`config.mk`:
```
export PLATFORM = asap7
export DESIGN_NAME = dma_rd_arb
export DESIGN_NICKNAME = d
export VERILOG_FILES = /design/src/rtl/dma_rd_arb_pkg.sv /design/src/rtl/dma_rd_arb_rr_arb2.sv /design/src/rtl/dma_rd_arb.sv
export SDC_FILE = /design/constraint.sdc
export NUM_CORES = 1
export LEC_CHECK = 0
export ABC_AREA = 1
export BUFFER_PORTS_ARGS = -buffer_cell BUFx3_ASAP7_75t_R
export CAP_MARGIN = 20
export CORE_MARGIN = 1
export CORE_UTILIZATION = 48
export CORNER = WC
export CTS_CLUSTER_DIAMETER = 40
export CTS_CLUSTER_SIZE = 30
export DETAILED_ROUTE_END_ITERATION = 10
export GPL_ROUTABILITY_DRIVEN = 0
export PLACE_DENSITY = 0.78
export SLEW_MARGIN = 15
export SYNTH_ARGS = -nofsm -noshare
export SYNTH_HDL_FRONTEND = slang
export SYNTH_SLANG_ARGS = --single-unit
```
`constraint.sdc`:
```
# times in ps, capacitances in fF
create_clock -name clk -period 345 [get_ports clk]
set_clock_uncertainty 10 [all_clocks]
set_input_delay 69 -clock clk [delete_from_list [all_inputs] [get_ports clk]]
set_output_delay 69 -clock clk [all_outputs]
set_load 1 [all_outputs]
```
`src/rtl/dma_rd_arb_pkg.sv`:
```
// Shared types and constants for the two-port DMA read arbiter.
// The optional REQ-state timeout is compiled in with DMA_RD_ARB_TIMEOUT_EN.
package dma_rd_arb_pkg;

   // Arbiter FSM encoding
   typedef enum logic [1:0] {
      IDLE = 2'd0,
      REQ  = 2'd1,
      RESP = 2'd2
   } state_e;

   // Requester identities; also the encoding of the round-robin pointer
   typedef enum logic {
      OWN_IC   = 1'b0,
      OWN_WAVE = 1'b1
   } owner_e;

   // Byte offset bits inside one 128-bit cache line
   localparam int unsigned LINE_OFF_W = 4;

   // The requester that did not own the last transaction
   function automatic owner_e other_owner(input owner_e own);
      return (own == OWN_IC) ? OWN_WAVE : OWN_IC;
   endfunction

endpackage

```
`src/rtl/dma_rd_arb_rr_arb2.sv`:
```
// Two-way round-robin picker: a lone requester always wins, and when both
// request the pointer names the winner. Purely combinational.
// Timeout option DMA_RD_ARB_TIMEOUT_EN does not affect this block.
module rr_arb2
   import dma_rd_arb_pkg::*;
(
   input  logic   req0_i,
   input  logic   req1_i,
   input  owner_e ptr_i,
   output owner_e gnt_id_o,
   output logic   gnt_valid_o
);

   // Pick the winner from the request pair and the pointer
   always_comb begin
      // NOTE: every output gets a default first so no path through the
      // if/else leaves it unassigned, which would infer a latch.
      gnt_id_o    = OWN_IC;
      gnt_valid_o = req0_i | req1_i;
      if (req0_i && req1_i) begin
         gnt_id_o = ptr_i;
      end else if (req1_i) begin
         gnt_id_o = OWN_WAVE;
      end
   end

endmodule

```
`src/rtl/dma_rd_arb.sv`:
```
// dma_rd_arb: shares the single 128-bit DRAM DMA read port between icache
// line refills (port 0) and waveform-buffer prefetch (port 1). One read is
// outstanding at a time and grants alternate round-robin.
// Build option: define DMA_RD_ARB_TIMEOUT_EN to abort a REQ that has waited
// to_cyc cycles for dma_ack; the owner then gets an ack with zero data and err.
module dma_rd_arb
   import dma_rd_arb_pkg::*;
#(
   parameter int unsigned aw     = 33,
   parameter int unsigned dw     = 128,
   parameter int unsigned to_cyc = 1024,
   parameter int unsigned to_w   = 11
) (
   input  logic          clk,
   input  logic          rst_n,
   input  logic          m0_valid,
   input  logic [aw-1:0] m0_addr,
   output logic          m0_ack,
   output logic [dw-1:0] m0_data,
   input  logic          m1_valid,
   input  logic [aw-1:0] m1_addr,
   output logic          m1_ack,
   output logic [dw-1:0] m1_data,
   output logic [aw-1:0] dma_addr,
   output logic          dma_valid,
   input  logic          dma_ack,
   input  logic [dw-1:0] dma_data,
   output logic          busy,
   output logic          err
);

   // Clears the byte offset so the DMA engine always sees a line address
   localparam logic [aw-1:0] LINE_MASK = {{(aw-LINE_OFF_W){1'b1}}, {LINE_OFF_W{1'b0}}};

   state_e        state_q, state_d;
   owner_e        owner_q, owner_d;
   owner_e        ptr_q, ptr_d;
   logic [aw-1:0] addr_q, addr_d;
   logic          ack0_q, ack0_d;
   logic          ack1_q, ack1_d;
   logic [dw-1:0] data0_q, data0_d;
   logic [dw-1:0] data1_q, data1_d;
   logic          err_q, err_d;

   owner_e        gnt_id;
   logic          gnt_valid;
   logic [aw-1:0] sel_addr;
   logic          timeout_hit;
   logic          req_done;
   logic [dw-1:0] resp_data;

   rr_arb2 u_rr_arb2 (
      .req0_i      (m0_valid),
      .req1_i      (m1_valid),
      .ptr_i       (ptr_q),
      .gnt_id_o    (gnt_id),
      .gnt_valid_o (gnt_valid)
   );

   assign sel_addr = (gnt_id == OWN_WAVE) ? m1_addr : m0_addr;

`ifdef DMA_RD_ARB_TIMEOUT_EN
   localparam logic [to_w-1:0] TO_LAST = to_w'(to_cyc - 1);

   logic [to_w-1:0] to_cnt_q, to_cnt_d;

   // Count REQ cycles; restarts from zero whenever REQ is entered, saturates
   always_comb begin
      to_cnt_d = to_cnt_q;
      if (state_q != REQ) begin
         to_cnt_d = '0;
      end else if (to_cnt_q != '1) begin
         to_cnt_d = to_cnt_q + 1'b1;
      end
   end

   // Timeout counter register
   always_ff @(posedge clk or negedge rst_n) begin
      if (!rst_n) begin
         to_cnt_q <= '0;
      end else begin
         to_cnt_q <= to_cnt_d;
      end
   end

   // The to_cyc-th REQ cycle without an ack aborts the read
   assign timeout_hit = (state_q == REQ) && (to_cnt_q == TO_LAST);
`else
   logic cfg_unused;

   // Without the timeout REQ waits for dma_ack indefinitely
   assign timeout_hit = 1'b0;
   assign cfg_unused  = (to_cyc < (32'd1 << to_w));
`endif

   // A REQ ends on dma_ack, or on timeout; dma_ack wins a tie
   assign req_done  = dma_ack | timeout_hit;
   assign resp_data = dma_ack ? dma_data : '0;

   // Next-state and next-output logic of the arbiter FSM
   always_comb begin
      state_d = state_q;
      owner_d = owner_q;
      ptr_d   = ptr_q;
      addr_d  = addr_q;
      ack0_d  = 1'b0;
      ack1_d  = 1'b0;
      data0_d = data0_q;
      data1_d = data1_q;
      err_d   = 1'b0;
      unique case (state_q)
         IDLE: begin
            // dma_ack is meaningless here, so a late one is ignored
            if (gnt_valid) begin
               owner_d = gnt_id;
               addr_d  = sel_addr & LINE_MASK;
               state_d = REQ;
            end
         end
         REQ: begin
            if (req_done) begin
               state_d = RESP;
               err_d   = ~dma_ack;
               if (owner_q == OWN_IC) begin
                  ack0_d  = 1'b1;
                  data0_d = resp_data;
               end else begin
                  ack1_d  = 1'b1;
                  data1_d = resp_data;
               end
            end
         end
         RESP: begin
            // Hand priority to the other port so neither waits more than one read
            ptr_d   = other_owner(owner_q);
            state_d = IDLE;
         end
         default: begin
            state_d = IDLE;
         end
      endcase
   end

   // State, latched request and registered response outputs
   always_ff @(posedge clk or negedge rst_n) begin
      if (!rst_n) begin
         state_q <= IDLE;
         owner_q <= OWN_IC;
         ptr_q   <= OWN_IC;
         addr_q  <= '0;
         ack0_q  <= 1'b0;
         ack1_q  <= 1'b0;
         data0_q <= '0;
         data1_q <= '0;
         err_q   <= 1'b0;
      end else begin
         // NOTE: non-blocking assignments so every register samples the
         // pre-edge values, independent of statement order.
         state_q <= state_d;
         owner_q <= owner_d;
         ptr_q   <= ptr_d;
         addr_q  <= addr_d;
         ack0_q  <= ack0_d;
         ack1_q  <= ack1_d;
         data0_q <= data0_d;
         data1_q <= data1_d;
         err_q   <= err_d;
      end
   end

   assign dma_valid = (state_q == REQ);
   assign dma_addr  = addr_q;
   assign busy      = (state_q != IDLE);
   assign m0_ack    = ack0_q;
   assign m1_ack    = ack1_q;
   assign m0_data   = data0_q;
   assign m1_data   = data1_q;
   assign err       = err_q;

endmodule

```
* After elaboration in Yosys (flattened, before gate mapping) *
Cells that the tools add are included.

storage, ports and cells
  register bits = 292
  input port bits = 199
  output and inout bits = 294

cells by class
  equal/unequal tests = 4
  muxes and demuxes = 14
  bitwise operators = 3
  reduce and logical (&&, ||, !) cells = 7

operators by type and width
  kind                  number
  $mux W33              1
  $mux W1               10
  $reduce_and A3 Y1     2
  $mux W2               2
  $pmux W2 S2           1
  $reduce_and A2 Y1     2
  $eq A2 B1 Y1 const B  1
  $eq A2 B2 Y1 const B  1
  $logic_not A2 Y1      1
  $ne A2 B1 Y1 const B  1
  $ne A2 B2 Y1 const B  1
  $not A1 Y1            2
  $reduce_bool A2 Y1    1
  $logic_and A1 B1 Y1   1
  $or A1 B1 Y1          1

* Logic depth before layout (Yosys ltp) *
Gate-level depths: netlist (run 1).

  depth in word-level cells = 3
  depth in mapped cells = 6

* Hierarchy *
Synthesis (run 1) repeated with hierarchy kept, for this count alone.

second synthesis, totals
  cells, all modules = 1492
  area, all modules = 214.486 µm²

by module, submodules not included
  module      times used  cells each  area an instance (µm²)  seq. area each (µm²)
  dma_rd_arb  1           1488        214.180                 110.312
  rr_arb2     1           4           0.306                   0.000

* Worst setup path before layout (run 1) *
Ideal clock, no wire load.

  path type = register to register
  start = reg state_q[0]
  end = reg data1_q[18], in the netlist m1_data[18]
  library setup time = 36.7 ps
  arrival time = 315.3 ps
  data required time = 298.3 ps
  slack = -17.0 ps
  cell stages (with the launch flop) = 7
  buffers on the path = 2
  clock period less this slack = 362.0 ps
  cells stage by stage = DFFASRHQNx1 INVx1 NAND3x2 BUFx3 BUFx3 OAI21x1 OAI21x1

on the way
  word-level cells in the longest chain between the ends = 2

ends and longest elaborated chain
  what                         RTL line           text
  from (decl)                  dma_rd_arb.sv:35   state_e state_q, state_d;
  from (signal assigned)       dma_rd_arb.sv:159  state_q <= state_d;
  $eq A2 B1 Y1                 dma_rd_arb.sv:111  unique case (state_q)
  $reduce_and A3 Y1 (no line)  -
  to (signal assigned)         dma_rd_arb.sv:166  data1_q <= data1_d;
  to (decl)                    dma_rd_arb.sv:42   logic [dw-1:0] data1_q, data1_d;

No other way between the ends.
A chain may end at the register's enable or synchronous reset.

* Final worst setup path (run 1) *
  start = reg state_q[1]
  end = out dma_valid

on the way
  word-level cells in the longest chain between the ends = 1

ends and longest elaborated chain
  what          RTL line           text
  $eq A2 B1 Y1  dma_rd_arb.sv:171  assign dma_valid = (state_q == REQ);
  to (decl)     dma_rd_arb.sv:25   output logic dma_valid,

No other way between the ends.

==> results.txt, run 1 <==
- Remaining global-route overflow: 0
* Root Driver: BUFx4_ASAP7_75t_R
- After synthesis the cells add up to between 200 and 250 um^2.
- For the worst setup path, the data arrival time is about 360 ps.
- Clock tree from TritonCTS: built
* Core Footprint: 446 um^2
- Crit. End Element: output pin
* Non-filler cells, final: between 3000 and 4000
* Relative area change from synthesis to final layout: 70.2%
- Power density over cell area: 14200 mW/mm^2
- Worst-margin pin slew: between 100 and 150 ps
* Worst Slack Setup Final: -94.1 ps
- Static timing analysis puts the maximum clock frequency at between 2000 and 2500 MHz.
- Switching power: about 2.2 mW
* H-tree level count: 1
- Post-route M2 wirelength: between 2000 and 2500 um
- Min Tclk post-route: around 440 ps
- Net switching share of the total power: around two fifths
- The first global-routing pass estimated 11300 um of wire.
* Initial standard-cell utilization of the core: 48.5%
- Vias in the first global route: just over 20000
- STA puts the critical path data required time at 266 ps.
- Hpwl dp: approximately 4300 um
* Worst slack at placement: -27.9 ps
- Global-route usage over all layers: 16.3%
- Type of the setup path with the least slack: reg -> out
* Ratio of final minimum period to clock period: 127%
- Total wire length: a little over 9000 um
- Entering global routing, the biggest net connects 56 pins.
- Dividing the detail-routed wire length by the instance count gives roughly 2.6 um.
* Library cells used by synthesis: 19
- Die area: roughly 540 um^2
- The final reports fail on setup timing.
* Number of buffers on the longest clock path: 3
- Relative contribution of sequential cells to total power: between 20% and 30%
- The worst setup path is launched from a flip-flop.
* Warnings, synthesis: 1
* Number of clock buffers inserted by TritonCTS: 13
* Number of max-slew violations in the final report: 0
- Sequential elements use 51.1% of the synthesized area.
- For this design the static power due to leakage is about 4200 nW.
* Clock share of power: roughly 6.4%
- Share of final-layout standard cells stronger than drive strength 1: 57.3%
- Buffers placed on the I/O ports in this run total 479.
* Total of flip-flops plus latches after synthesis: roughly 290
- Number of vias in the routed layout: ~24000
* Tightest hold margin: ~6.4 ps
- Post-synthesis average cell area: roughly 0.14 um^2
* Hold/Removal Path Class: in -> async
* Number of endpoints with negative hold slack in the final report: 0
- The library cells used most frequently in the layout, excluding fill and tap cells, are BUFx2_ASAP7_75t_R (961), OAI21x1_ASAP7_75t_R (600), BUFx3_ASAP7_75t_R (485).
- Cell internal power was estimated by the tool at slightly above 3 mW.
- Floorplan die height: 23.2 um
- Clock-pin slew reported for the worst setup and hold paths after clock tree synthesis: just under 50 ps
- Setup repair after global routing could not meet its margin everywhere.
- CTS saw just under 300 sinks.
* ANT nets after route: 0
* Number of setup violations in the final report: around 560
- Sum of M3 wire segment lengths after detailed routing: approximately 4700 um
* Number of placed instances, taps included: ~2400
* Maximum fanout along the worst path: 3
* Most common cell after layout, fill and taps aside: BUFx2_ASAP7_75t_R
- Maximum ir drop on the vdd rail: about 0.0085 V
- Counting every instance in the synthesized netlist gives approximately 1500.
- M4 Wirelength: 1700 um
- Combinational share of power: 65.2%
- Worst max-slew margin expressed relative to the limit: between 50 and 60%
* Final net count: 3482
- For the worst-skew pair, the clock arrives at the later sink with an insertion delay of 143 ps.
- After the first detailed-routing iteration, the DRC count stood at around 510.
- The floorplan step set the die width to about 23 um.
- Number of vias per cell: a little under 7
- N_diodes: 0
- Maxcap violations: 0
- Among all stages on the critical path, the largest delay is contributed by DFFASRHQNx1_ASAP7_75t_R.
* Row Count: 78
- Slowest stage delay, CP: between 100 and 150 ps
- I/O pin total: approximately 500
* Most Frequent Cell on Critical Path: BUFx6f_ASAP7_75t_R
* Result of the run: complete, but fails checks
- In the routed design, unresolved DRC markers number 0.
- Number of search-and-repair iterations in the first detailed-routing pass: 6
- Critical path, cell by cell: BUFx6f > INVx4 > NOR2x2 > BUFx6f > BUFx6f
-- per-layer routing --
metal | vias up | track usage, % | part of all wire [%]
M7 | - | 0 | 0.088
M6 | 4 | 0 | 0.011
M5 | 6 | 3.85 | 4.6
M4 | 411 | 6.96 | 19
M3 | 3185 | 35.3 | 52
M2 | 12403 | 33.7 | 25
M1 | 7805 | - | -
-- cell families (layout without fill, tap and decap cells) --
family | after synthesis | after routing | share of synthesized area (%)
buf+inv | 557 | 2054 | 14.5
simple gates | 39 | 39 | 1.89
other cells | 2 | 296 | 0.0405
compound gates | 603 | 603 | 32.5
flops | 291 | 291 | 51.1
-- synth_stat cells, drive strengths merged --
cell,n,area share (%)
AND2,29,1.2
INV,452,9.2
NAND3,3,0.40
AO21,2,0.081
DFFASRHQN,291,51
TIEHI,1,0.020
OR3,1,0.040
OAI21,600,32
BUF,105,5.3
NAND2,3,0.12
NOR2,3,0.15
TIELO,1,0.020
AOI21,1,0.054
-- sequential cells by signal, summed over array words and instances, names as in the netlist --
name / flops
m0_data: 128
m1_data: 128
dma_addr: 29
state_q: 2
m0_ack: 1
m1_ack: 1
owner_q: 1
ptr_q: 1
-- stage by stage --
step | cell area [um^2] | util [%] | total power [mW] | TNS (ps)
3_5_place_dp | 278 | 62.3 | 3.74 | -5052
3_3_place_gp | 278 | 62.3 | 3.71 | -3992
5_1_grt | 368 | 82.4 | 5.34 | -29759
2_1_floorplan | 230 | - | 2.89 | -316
6_report | 368 | 82.4 | 5.23 | -24464
4_1_cts | 346 | 77.6 | 4.63 | -21563
-- area by class of cell --
type | count | area (um^2)
clock buffers | 13 | 2.06
clock inverters | 2 | 0.423
fillers | 1165 | 78.3
inverters | 452 | 23.4
multi-input cells | 642 | 74.4
flip-flops and latches | 291 | 110
well taps | 156 | 4.55
tie cells | 296 | 12.9
repair buffers | 1587 | 139
-- worst paths after layout --
kind	from	to	slack (ps)	depth (start not counted)
max	state_q[1]$_DFFE_PN0P_	dma_valid	-94	5
min	rst_n	m0_data[7]$_DFFE_PN0P_	6	4
max reg2reg	state_q[1]$_DFFE_PN0P_	m1_data[64]$_DFFE_PN0P_	-94	10
min reg2reg	m1_data[9]$_DFFE_PN0P_	m1_data[9]$_DFFE_PN0P_	86	3
max in group asynchronous	rst_n	dma_addr[5]$_DFFE_PN0P_	242	4
min in group clk	dma_data[107]	m0_data[107]$_DFFE_PN0P_	8	5
-- worst max-delay path, delay by kind of cell, from the launching register on --
kind,cells,cell delay [ps]
and+or+nand+nor,1,15
buffers and inverters,4,105
DFF,1,100
-- power groups by stage --
| stage | combinational (mW) | sequential, mW | clock, mW |
|---|---|---|---|
| after detailed placement | 2.33 | 1.41 | 0 |
| after CTS | 2.86 | 1.45 | 0.325 |
| after floorplan | 1.49 | 1.40 | 0 |
| after global routing | 3.51 | 1.49 | 0.346 |
| after global placement | 2.30 | 1.41 | 0 |
| final | 3.41 | 1.48 | 0.335 |
-- repair_timing --
action / in CTS / in global routing
gates cloned: 10 / 18
endpoints found under the hold margin: 342 / 8
setup buffers: 259 / 169
setup endpoints to repair: 577 / 562
hold buffers: 530 / 5
pin swaps: 1 / 7
(Power assumes the default switching activity.)
==> run 2, diff against run 1 <==
--- a/config.mk
+++ b/config.mk
@@ -5,7 +5,6 @@
 export SDC_FILE = /design/constraint.sdc
 export NUM_CORES = 1
 export LEC_CHECK = 0
-export ABC_AREA = 1
 export BUFFER_PORTS_ARGS = -buffer_cell BUFx3_ASAP7_75t_R
 export CAP_MARGIN = 20
 export CORE_MARGIN = 1
@@ -15,7 +14,7 @@
 export CTS_CLUSTER_SIZE = 30
 export DETAILED_ROUTE_END_ITERATION = 10
 export GPL_ROUTABILITY_DRIVEN = 0
-export PLACE_DENSITY = 0.78
+export PLACE_DENSITY = 0.79
 export SLEW_MARGIN = 15
 export SYNTH_ARGS = -nofsm -noshare
 export SYNTH_HDL_FRONTEND = slang
==> results.txt, run 2 <==
* Most common cell after layout, fill and taps aside: BUFx3_ASAP7_75t_R
* Relative area change from synthesis to final layout: 47.0%
- The final layout contains routed wiring with a total length of between 6000 and 7000 um.
- The synthesized design contains 291 register bits.
- Along the worst path, the maximum fanout reaches 4.
- Wire length of the first global-routing pass: between 9000 and 10000 um
- Traced cell by cell, the critical path runs through BUFx6f > BUFx12f > BUFx12f > NAND2x2 > BUFx6f.
* Violations in the final reports: setup timing
- Maximum ir drop on the vdd rail: between 0.006 and 0.007 V
- Power density over cell area: 13300 mW/mm^2
- Row Count: 76
- Sequential elements use a little over half of the synthesized area.
* Launching element type of the critical path: flip-flop
- Post-synthesis average cell area: between 0.1 and 0.15 um^2
* Number of vias per cell: 7.44
- Ranking of synthesized cells by instance count: DFFASRHQNx1_ASAP7_75t_R (291), INVx1_ASAP7_75t_R (291), AND5x1_ASAP7_75t_R (254), AO21x1_ASAP7_75t_R (158), BUFx2_ASAP7_75t_R (138)
* Sum of internal, switching and leakage power: about 4 mW
* Number of endpoints with negative hold slack in the final report: 0
- TritonCTS built the clock tree.
- Top cells by area, synth: DFFASRHQNx1_ASAP7_75t_R (53%), AND5x1_ASAP7_75t_R (14%), AO21x1_ASAP7_75t_R (6.7%), INVx1_ASAP7_75t_R (6.1%), AO21x2_ASAP7_75t_R (4.9%)
- Hpwl dp: about 4300 um
* Critical path required time: around 270 ps
* Worst max-slew margin expressed relative to the limit: between 40 and 50%
- The filler cells instantiated in the layout total 1579.
- Across the run, the number of max-cap violations was 0.
- The core region is 426 um^2.
* RSZ-0062 raised after global routing: true
- Die Width: roughly 23 um
- For the pin with the worst max-slew slack, the measured transition is approximately 170 ps.
- The library cells used most frequently in the layout, excluding fill and tap cells, are BUFx3_ASAP7_75t_R (494), BUFx2_ASAP7_75t_R (427), DFFASRHQNx1_ASAP7_75t_R (291), TIEHIx1_ASAP7_75t_R (291), INVx1_ASAP7_75t_R (276).
* Ys flop type: DFFASRHQNx1_ASAP7_75t_R
- Clk sink count: about 290
- Worst slack at placement: -32.9 ps
- Beginning of the critical path: state_q[1]$_DFFE_PN0P_
- Share of final-layout standard cells stronger than drive strength 1: 48.0%
- The mapped netlist covers 207 um^2.
* Beginning of the worst register-to-register path: state_q[1]$_DFFE_PN0P_
- Subtracting the final worst setup slack from the clock period gives about 450 ps.
- The run finished, with violations left.
* Remaining global-route overflow: 0
* Hold Startpoint: dma_data[67]
* I/O Buffers: approximately 480
* Vias in the first global route: approximately 18000
- Global routing used ~14% of the available tracks.
- Worst Slack Setup Final: -106 ps
- Number of buffers on the longest clock path: 3
* Slowest stage delay, CP: about 100 ps
* Root Driver: BUFx4_ASAP7_75t_R
- The worst setup path is captured at an output pin.
- Library cell with the largest summed area after synthesis: DFFASRHQNx1_ASAP7_75t_R
* Fmax: between 2000 and 2500 MHz
- After synthesis, the netlist uses 24 different library cells.
* ANT nets after route: 0
- Counting every instance in the synthesized netlist gives between 1000 and 1500.
- The path class of the tightest hold or removal check is in -> reg.
- Clock latency on the worst-skew pair, taken at its later pin, is about 140 ps.
- For this configuration, the core starts out at a cell density of between 40% and 50%.
- Die area: 518 um^2
- After detailed routing, the number of remaining DRC violations is 0.
* Warnings, synthesis: 1
- I/O pin total: 493
- Entering global routing, the biggest net connects 70 pins.
* CP max-delay cell: DFFASRHQNx1_ASAP7_75t_R
- Number of setup violations in the final report: just under 600
- Floorplan die height: 22.8 um
- Average wire per cell in the routed design: around 2.5 um
* Type of the setup path with the least slack: reg -> out
- Ratio of final minimum period to clock period: 131%
- Number of vias in the routed layout: a little over 20000
- Clock-pin slew was measured on the worst setup and hold paths at 46 ps.
* Arrival @ worst endpoint: about 370 ps
- In this run the number of H-tree levels came out at 1.
- Number of clock buffers inserted by TritonCTS: 13
- Proportion of netlist area held by the largest area contributor: between 50% and 60%
- After detailed placement, the design holds a cell count of roughly 2300.
- The finished layout holds 2710 standard cells, fillers aside.
* Fraction of synthesis flops using an asynchronous set or reset pin: 100%
- Final net count: approximately 2800
- N_diodes: 0
* Number of search-and-repair iterations in the first detailed-routing pass: 7
- Starting DRT DRC Count: about 650
- Cell leakage power: 3200 nW
- Number of max-slew violations in the final report: 0
==> run 2: changes by cell type in the layout (fill, tap and decap cells not counted), moves of 31 or more <==
cell                 before  now
INVx1_ASAP7_75t_R       208  276
BUFx2_ASAP7_75t_R       961  427
AO21x1_ASAP7_75t_R        2  158
OAI21x1_ASAP7_75t_R     600   29
AO21x2_ASAP7_75t_R        0  100
AND5x1_ASAP7_75t_R        0  242
OA21x2_ASAP7_75t_R        0   31
INVx2_ASAP7_75t_R       241   15
BUFx12f_ASAP7_75t_R      56   18
==> run 2: report_power, final <==
| group | internal, mW | total [mW] | switching [mW] |
|---|---|---|---|
| sequential | 1.28 | 1.40 | 0.120 |
| combinational | 1.21 | 2.32 | 1.11 |
| clock | 0.0930 | 0.319 | 0.226 |
==> run 2: cell families after synthesis <==
kind of cell           synth area share [%]
AOI/OAI and AO/OA                      16.9
buffers and inverters                  13.7
DFF                                    53.3
and+or+nand+nor                        16.1
other                                0.0423
==> run 2: final cells by class <==
cell class | count | area (um^2) | area share, %
timing repair buffer | 1019 | 90.5 | 29.7
tap | 152 | 4.43 | 1.46
clock inverter | 1 | 0.350 | 0.115
tie | 296 | 12.9 | 4.25
multi-input combinational | 643 | 70.4 | 23.1
inverter | 295 | 13.3 | 4.37
clock buffer | 13 | 2.06 | 0.675
sequential | 291 | 110 | 36.2
==> run 2: critical path: cells and delay by family (launching register included) <==
family        cells  cell delay, ps
flops             1             100
buf+inv           4             117
simple gates      1              16
==> run 2: final timing paths <==
check / slack, ps / cells after the start / end
max: -106 / 5 / busy
max reg2reg: -82 / 7 / dma_addr[14]$_DFFE_PN0P_
max in group asynchronous: 202 / 5 / m0_data[98]$_DFFE_PN0P_
min reg2reg: 92 / 2 / m0_data[112]$_DFFE_PN0P_
min in group asynchronous: 35 / 5 / dma_addr[29]$_DFFE_PN0P_
min: 10 / 4 / m0_data[67]$_DFFE_PN0P_
==> run 2: layer usage <==
metal | track usage, % | routed length [um]
M2 | 30.9 | 1850
M3 | 30.4 | 3460
M4 | 5.28 | 1120
M5 | 3.60 | 347
M6 | 0.0121 | 0
M7 | 0.0110 | 4
==> run 2: metrics by stage <==
step                      util, %  hold slack (ps)  instance area [um^2]  TNS (ps)
after global placement       62.9             74.8                   268     -5687
after detailed placement     62.9             74.7                   268     -6120
after global routing         71.5           -0.731                   304    -29470
after CTS                    69.6           0.0634                   296    -21429
final                        71.5             9.60                   304    -21913
after floorplan                 -             30.8                   223     -3474
==> run 2: timing repair <==
action                                 in CTS  in global routing
setup endpoints to repair                 576                579
cloned                                      5                  3
pin swaps                                   2                  1
hold buffers                              289                 94
endpoints found under the hold margin     372                133
setup buffers                              24                  6
==> run 3, diff against run 2 <==
--- a/config.mk
+++ b/config.mk
@@ -18,4 +18,6 @@
 export SLEW_MARGIN = 15
 export SYNTH_ARGS = -nofsm -noshare
 export SYNTH_HDL_FRONTEND = slang
+export SYNTH_HIERARCHICAL = 1
+export SYNTH_MINIMUM_KEEP_SIZE = 0
 export SYNTH_SLANG_ARGS = --single-unit
==> results.txt, run 3 <==
* Result of the run: complete, but fails checks
- Violations in the final reports: setup timing
- Row Count: 76
- Library cell with the largest summed area after synthesis: DFFASRHQNx1_ASAP7_75t_R
* Net switching share of the total power: 35.5%
- Global-route usage over all layers: 14.1%
- Clock tree synthesis selected as its root buffer the cell BUFx4_ASAP7_75t_R.
- Number of clock buffers inserted by TritonCTS: 13
- For this run, the leading register cell type out of synthesis is DFFASRHQNx1_ASAP7_75t_R.
- Clock latency reported for the late side of the worst-skew pair: roughly 130 ps
- The die is between 20 and 25 um wide.
- Global routing consumed, on the M4 layer, around 6.4% of the routing resources.
* Worst slack at placement: -46.6 ps
- Commonest cells after routing, fill and taps aside: BUFx3_ASAP7_75t_R (496), INVx1_ASAP7_75t_R (324), BUFx2_ASAP7_75t_R (300)
- M4 Wirelength: between 1000 and 1500 um
* I/O Buffers: approximately 480
* Number of vias per cell: roughly 7.4
* Sequential area share after synthesis: 53.4%
- For this configuration, the core starts out at a cell density of roughly half.
- Wire length of the first global-routing pass: between 9000 and 10000 um
- Of all nets on the critical path, the largest fanout is 3.
- Library cells used by synthesis: 23
* Number of placed instances, taps included: 2263
* RSZ-0062 raised after global routing: true
- Across the VDD grid, the largest voltage drop is between 0.006 and 0.007 V.
- Number of endpoints with negative hold slack in the final report: 0
- Arrival @ worst endpoint: approximately 380 ps
* Summed area of non-filler cells in the final layout: between 200 and 300 um^2
- I/O pin total: 493
* Worst Slack Setup Final: -119 ps
- Share of final-layout standard cells stronger than drive strength 1: about 47%
* Min Tclk post-route: approximately 460 ps
- Most numerous cell in the Yosys netlist: INVx1_ASAP7_75t_R
- Average wire per cell in the routed design: ~2.5 um
* H-tree level count: 1
- From bottom edge to top edge, the die measures 22.8 um.
- The total overflow left after global routing is 0.
- Setup total negative slack: -25773 ps
- Of the available clock period, the critical path in the final layout requires 134%.
- Synthesis produced a netlist whose cell count is around 1400.
* Crit. End Element: output pin
- After detailed routing, the number of remaining DRC violations is 0.
* Final core utilization: approximately two thirds
* Gr busiest metal: M2
- Critical path required time: 266 ps
- Most common cell after layout, fill and taps aside: BUFx3_ASAP7_75t_R
* Total of flip-flops plus latches after synthesis: slightly below 300
- The Yosys step of the flow raised 33 warnings.
* Relative area change from synthesis to final layout: 39.4%
- After filler insertion, the fill cell instance count of the layout stands at 1855.
* Vias in the first global route: about 17000
- Non-filler cells, final: ~2600
- Number of search-and-repair iterations in the first detailed-routing pass: 4
- Relative contribution of sequential cells to total power: approximately 36%
- The count of nets left with antenna violations once routing finished came out at 0.
* Worst-margin pin slew: ~160 ps
* Number of vias in the routed layout: around 19000
- TritonCTS built the clock tree.
* Maxcap violations: 0
- The synthesized design devotes to its leading area cell type between 50% and 60% of total area.
- The commonest cells after synthesis are INVx1_ASAP7_75t_R (325), DFFASRHQNx1_ASAP7_75t_R (291), AND5x1_ASAP7_75t_R (256), AO21x2_ASAP7_75t_R (200), BUFx2_ASAP7_75t_R (130).
- Detailed placement ended at an HPWL of about 4300 um.
* Sum of internal, switching and leakage power: roughly 3.9 mW
- Sum of M3 wire segment lengths after detailed routing: a little over 3000 um
* Power density over cell area: roughly 14000 mW/mm^2
- After clock tree synthesis, the clock-pin slew on the worst setup and hold paths is roughly 47 ps.
- Number of setup violations in the final report: around 580
- Core Footprint: ~420 um^2
* Type of the setup path with the least slack: reg -> out
* Fraction of M2 tracks used by global routing: 31.2%
- Worst max-slew margin expressed relative to the limit: approximately half
- In this run, the number of DRC markers left after iteration 0 of detailed routing was between 500 and 600.
- Entering global routing, the biggest net connects 70 pins.
- A synthesized cell averages approximately 0.15 um^2.
- The worst setup path is launched from a flip-flop.
* Number of max-slew violations in the final report: 0
- The die covers ~520 um^2.
- Switching power: approximately 1.4 mW
- Post-route M2 wirelength: between 1500 and 2000 um
- After detailed placement, the total cell area comes to ~260 um^2.
- The internal portion of the total power is around 2.5 mW.
* Tightest hold margin: around 7.0 ps
* Synthesized cell area: between 200 and 250 um^2
- Final net count: 2615
- N_diodes: 0
* Global-route track usage on M3: between 20% and 30%
- For this design, the sink count on the clock tree is between 200 and 300.
* Total wire length: approximately 6300 um
- Number of buffers on the longest clock path: 3
* Fraction of synthesis flops using an asynchronous set or reset pin: between 90% and 100%
- Based on the critical path, the design can be clocked at up to 2160 MHz.
* Combinational share of power: between 50% and 60%
* Clock share of power: about 8.1%
* Cell leakage power: 2990 nW
- Top cells by area, synth: DFFASRHQNx1_ASAP7_75t_R (53%), AND5x1_ASAP7_75t_R (14%), AO21x2_ASAP7_75t_R (9.9%), INVx1_ASAP7_75t_R (6.9%), BUFx2_ASAP7_75t_R (4.6%)
* Hold/Removal Path Class: in -> reg
[run 3: cell count changes after synthesis, moves of 7 or more]
cell                 before  now
AO21x1_ASAP7_75t_R      158   57
AO21x2_ASAP7_75t_R      100  200
AOI21x1_ASAP7_75t_R       0   31
BUFx12f_ASAP7_75t_R      15   22
BUFx2_ASAP7_75t_R       138  130
INVx1_ASAP7_75t_R       291  325
OA211x2_ASAP7_75t_R       1   29
OA21x2_ASAP7_75t_R       31    1
OA22x2_ASAP7_75t_R       29    0
OAI21x1_ASAP7_75t_R      29    0
[run 3: what timing repair did]
| item | CTS | global route |
|---|---|---|
| pin swaps | 1 | 3 |
| gates cloned | 4 | 0 |
| endpoints found under the hold margin | 353 | 33 |
| setup buffers | 14 | 1 |
| hold buffers | 243 | 28 |
| endpoints found under the setup margin | 577 | 578 |
[run 3: worst paths after layout]
kind,startpoint,endpoint,slack [ps],depth (start not counted)
min in group asynchronous,rst_n,m1_data[40]$_DFFE_PN0P_,13,4
max in group asynchronous,rst_n,m1_data[121]$_DFFE_PN0P_,235,4
setup reg to reg,state_q[1]$_DFFE_PN0P_,m1_data[18]$_DFFE_PN0P_,-98,7
setup / recovery,state_q[1]$_DFFE_PN0P_,dma_valid,-119,5
hold reg to reg,dma_addr[17]$_DFFE_PN0P_,dma_addr[17]$_DFFE_PN0P_,74,1
hold / removal,m0_addr[8],dma_addr[8]$_DFFE_PN0P_,7,5
[run 3: cell families after synthesis]
kind of cell | synth area share (%)
compound gates | 15.7
buf+inv | 14.7
flops | 53.4
other cells | 0.0423
simple gates | 16.2
[run 3: power by group through the flow]
stage	registers, mW	logic (mW)	clock network [mW]
floorplan	1.41	1.29	0
global placement	1.42	2.02	0
detailed placement	1.43	2.04	0
CTS	1.40	2.15	0.317
global route	1.42	2.28	0.335
finish	1.41	2.19	0.317
[run 3: cell type report]
| type | instances | area, um^2 | area share (%) |
|---|---|---|---|
| multi-input combinational | 614 | 66.0 | 22.9 |
| timing repair buffer | 872 | 77.4 | 26.9 |
| inverter | 327 | 14.5 | 5.02 |
| tap | 152 | 4.43 | 1.54 |
| sequential | 291 | 110 | 38.3 |
| tie | 296 | 12.9 | 4.49 |
| clock inverter | 1 | 0.350 | 0.121 |
| timing repair inverter | 1 | 0.0875 | 0.0304 |
| clock buffer | 13 | 2.06 | 0.713 |
[run 3: per-layer routing]
metal | vias up | part of all wire, %
M2 | 10012 | 30
M3 | 2089 | 48
M5 | 2 | 4.2
M6 | 0 | 0
M1 | 6560 | -
M7 | - | 0
M4 | 269 | 18
[run 3: critical path, cell delays in order (launching register included)]
cell                     delay, ps
DFFASRHQNx1_ASAP7_75t_R        107
BUFx6f_ASAP7_75t_R              39
BUFx12f_ASAP7_75t_R             27
BUFx12f_ASAP7_75t_R             24
AND2x4_ASAP7_75t_R              29
BUFx6f_ASAP7_75t_R              25
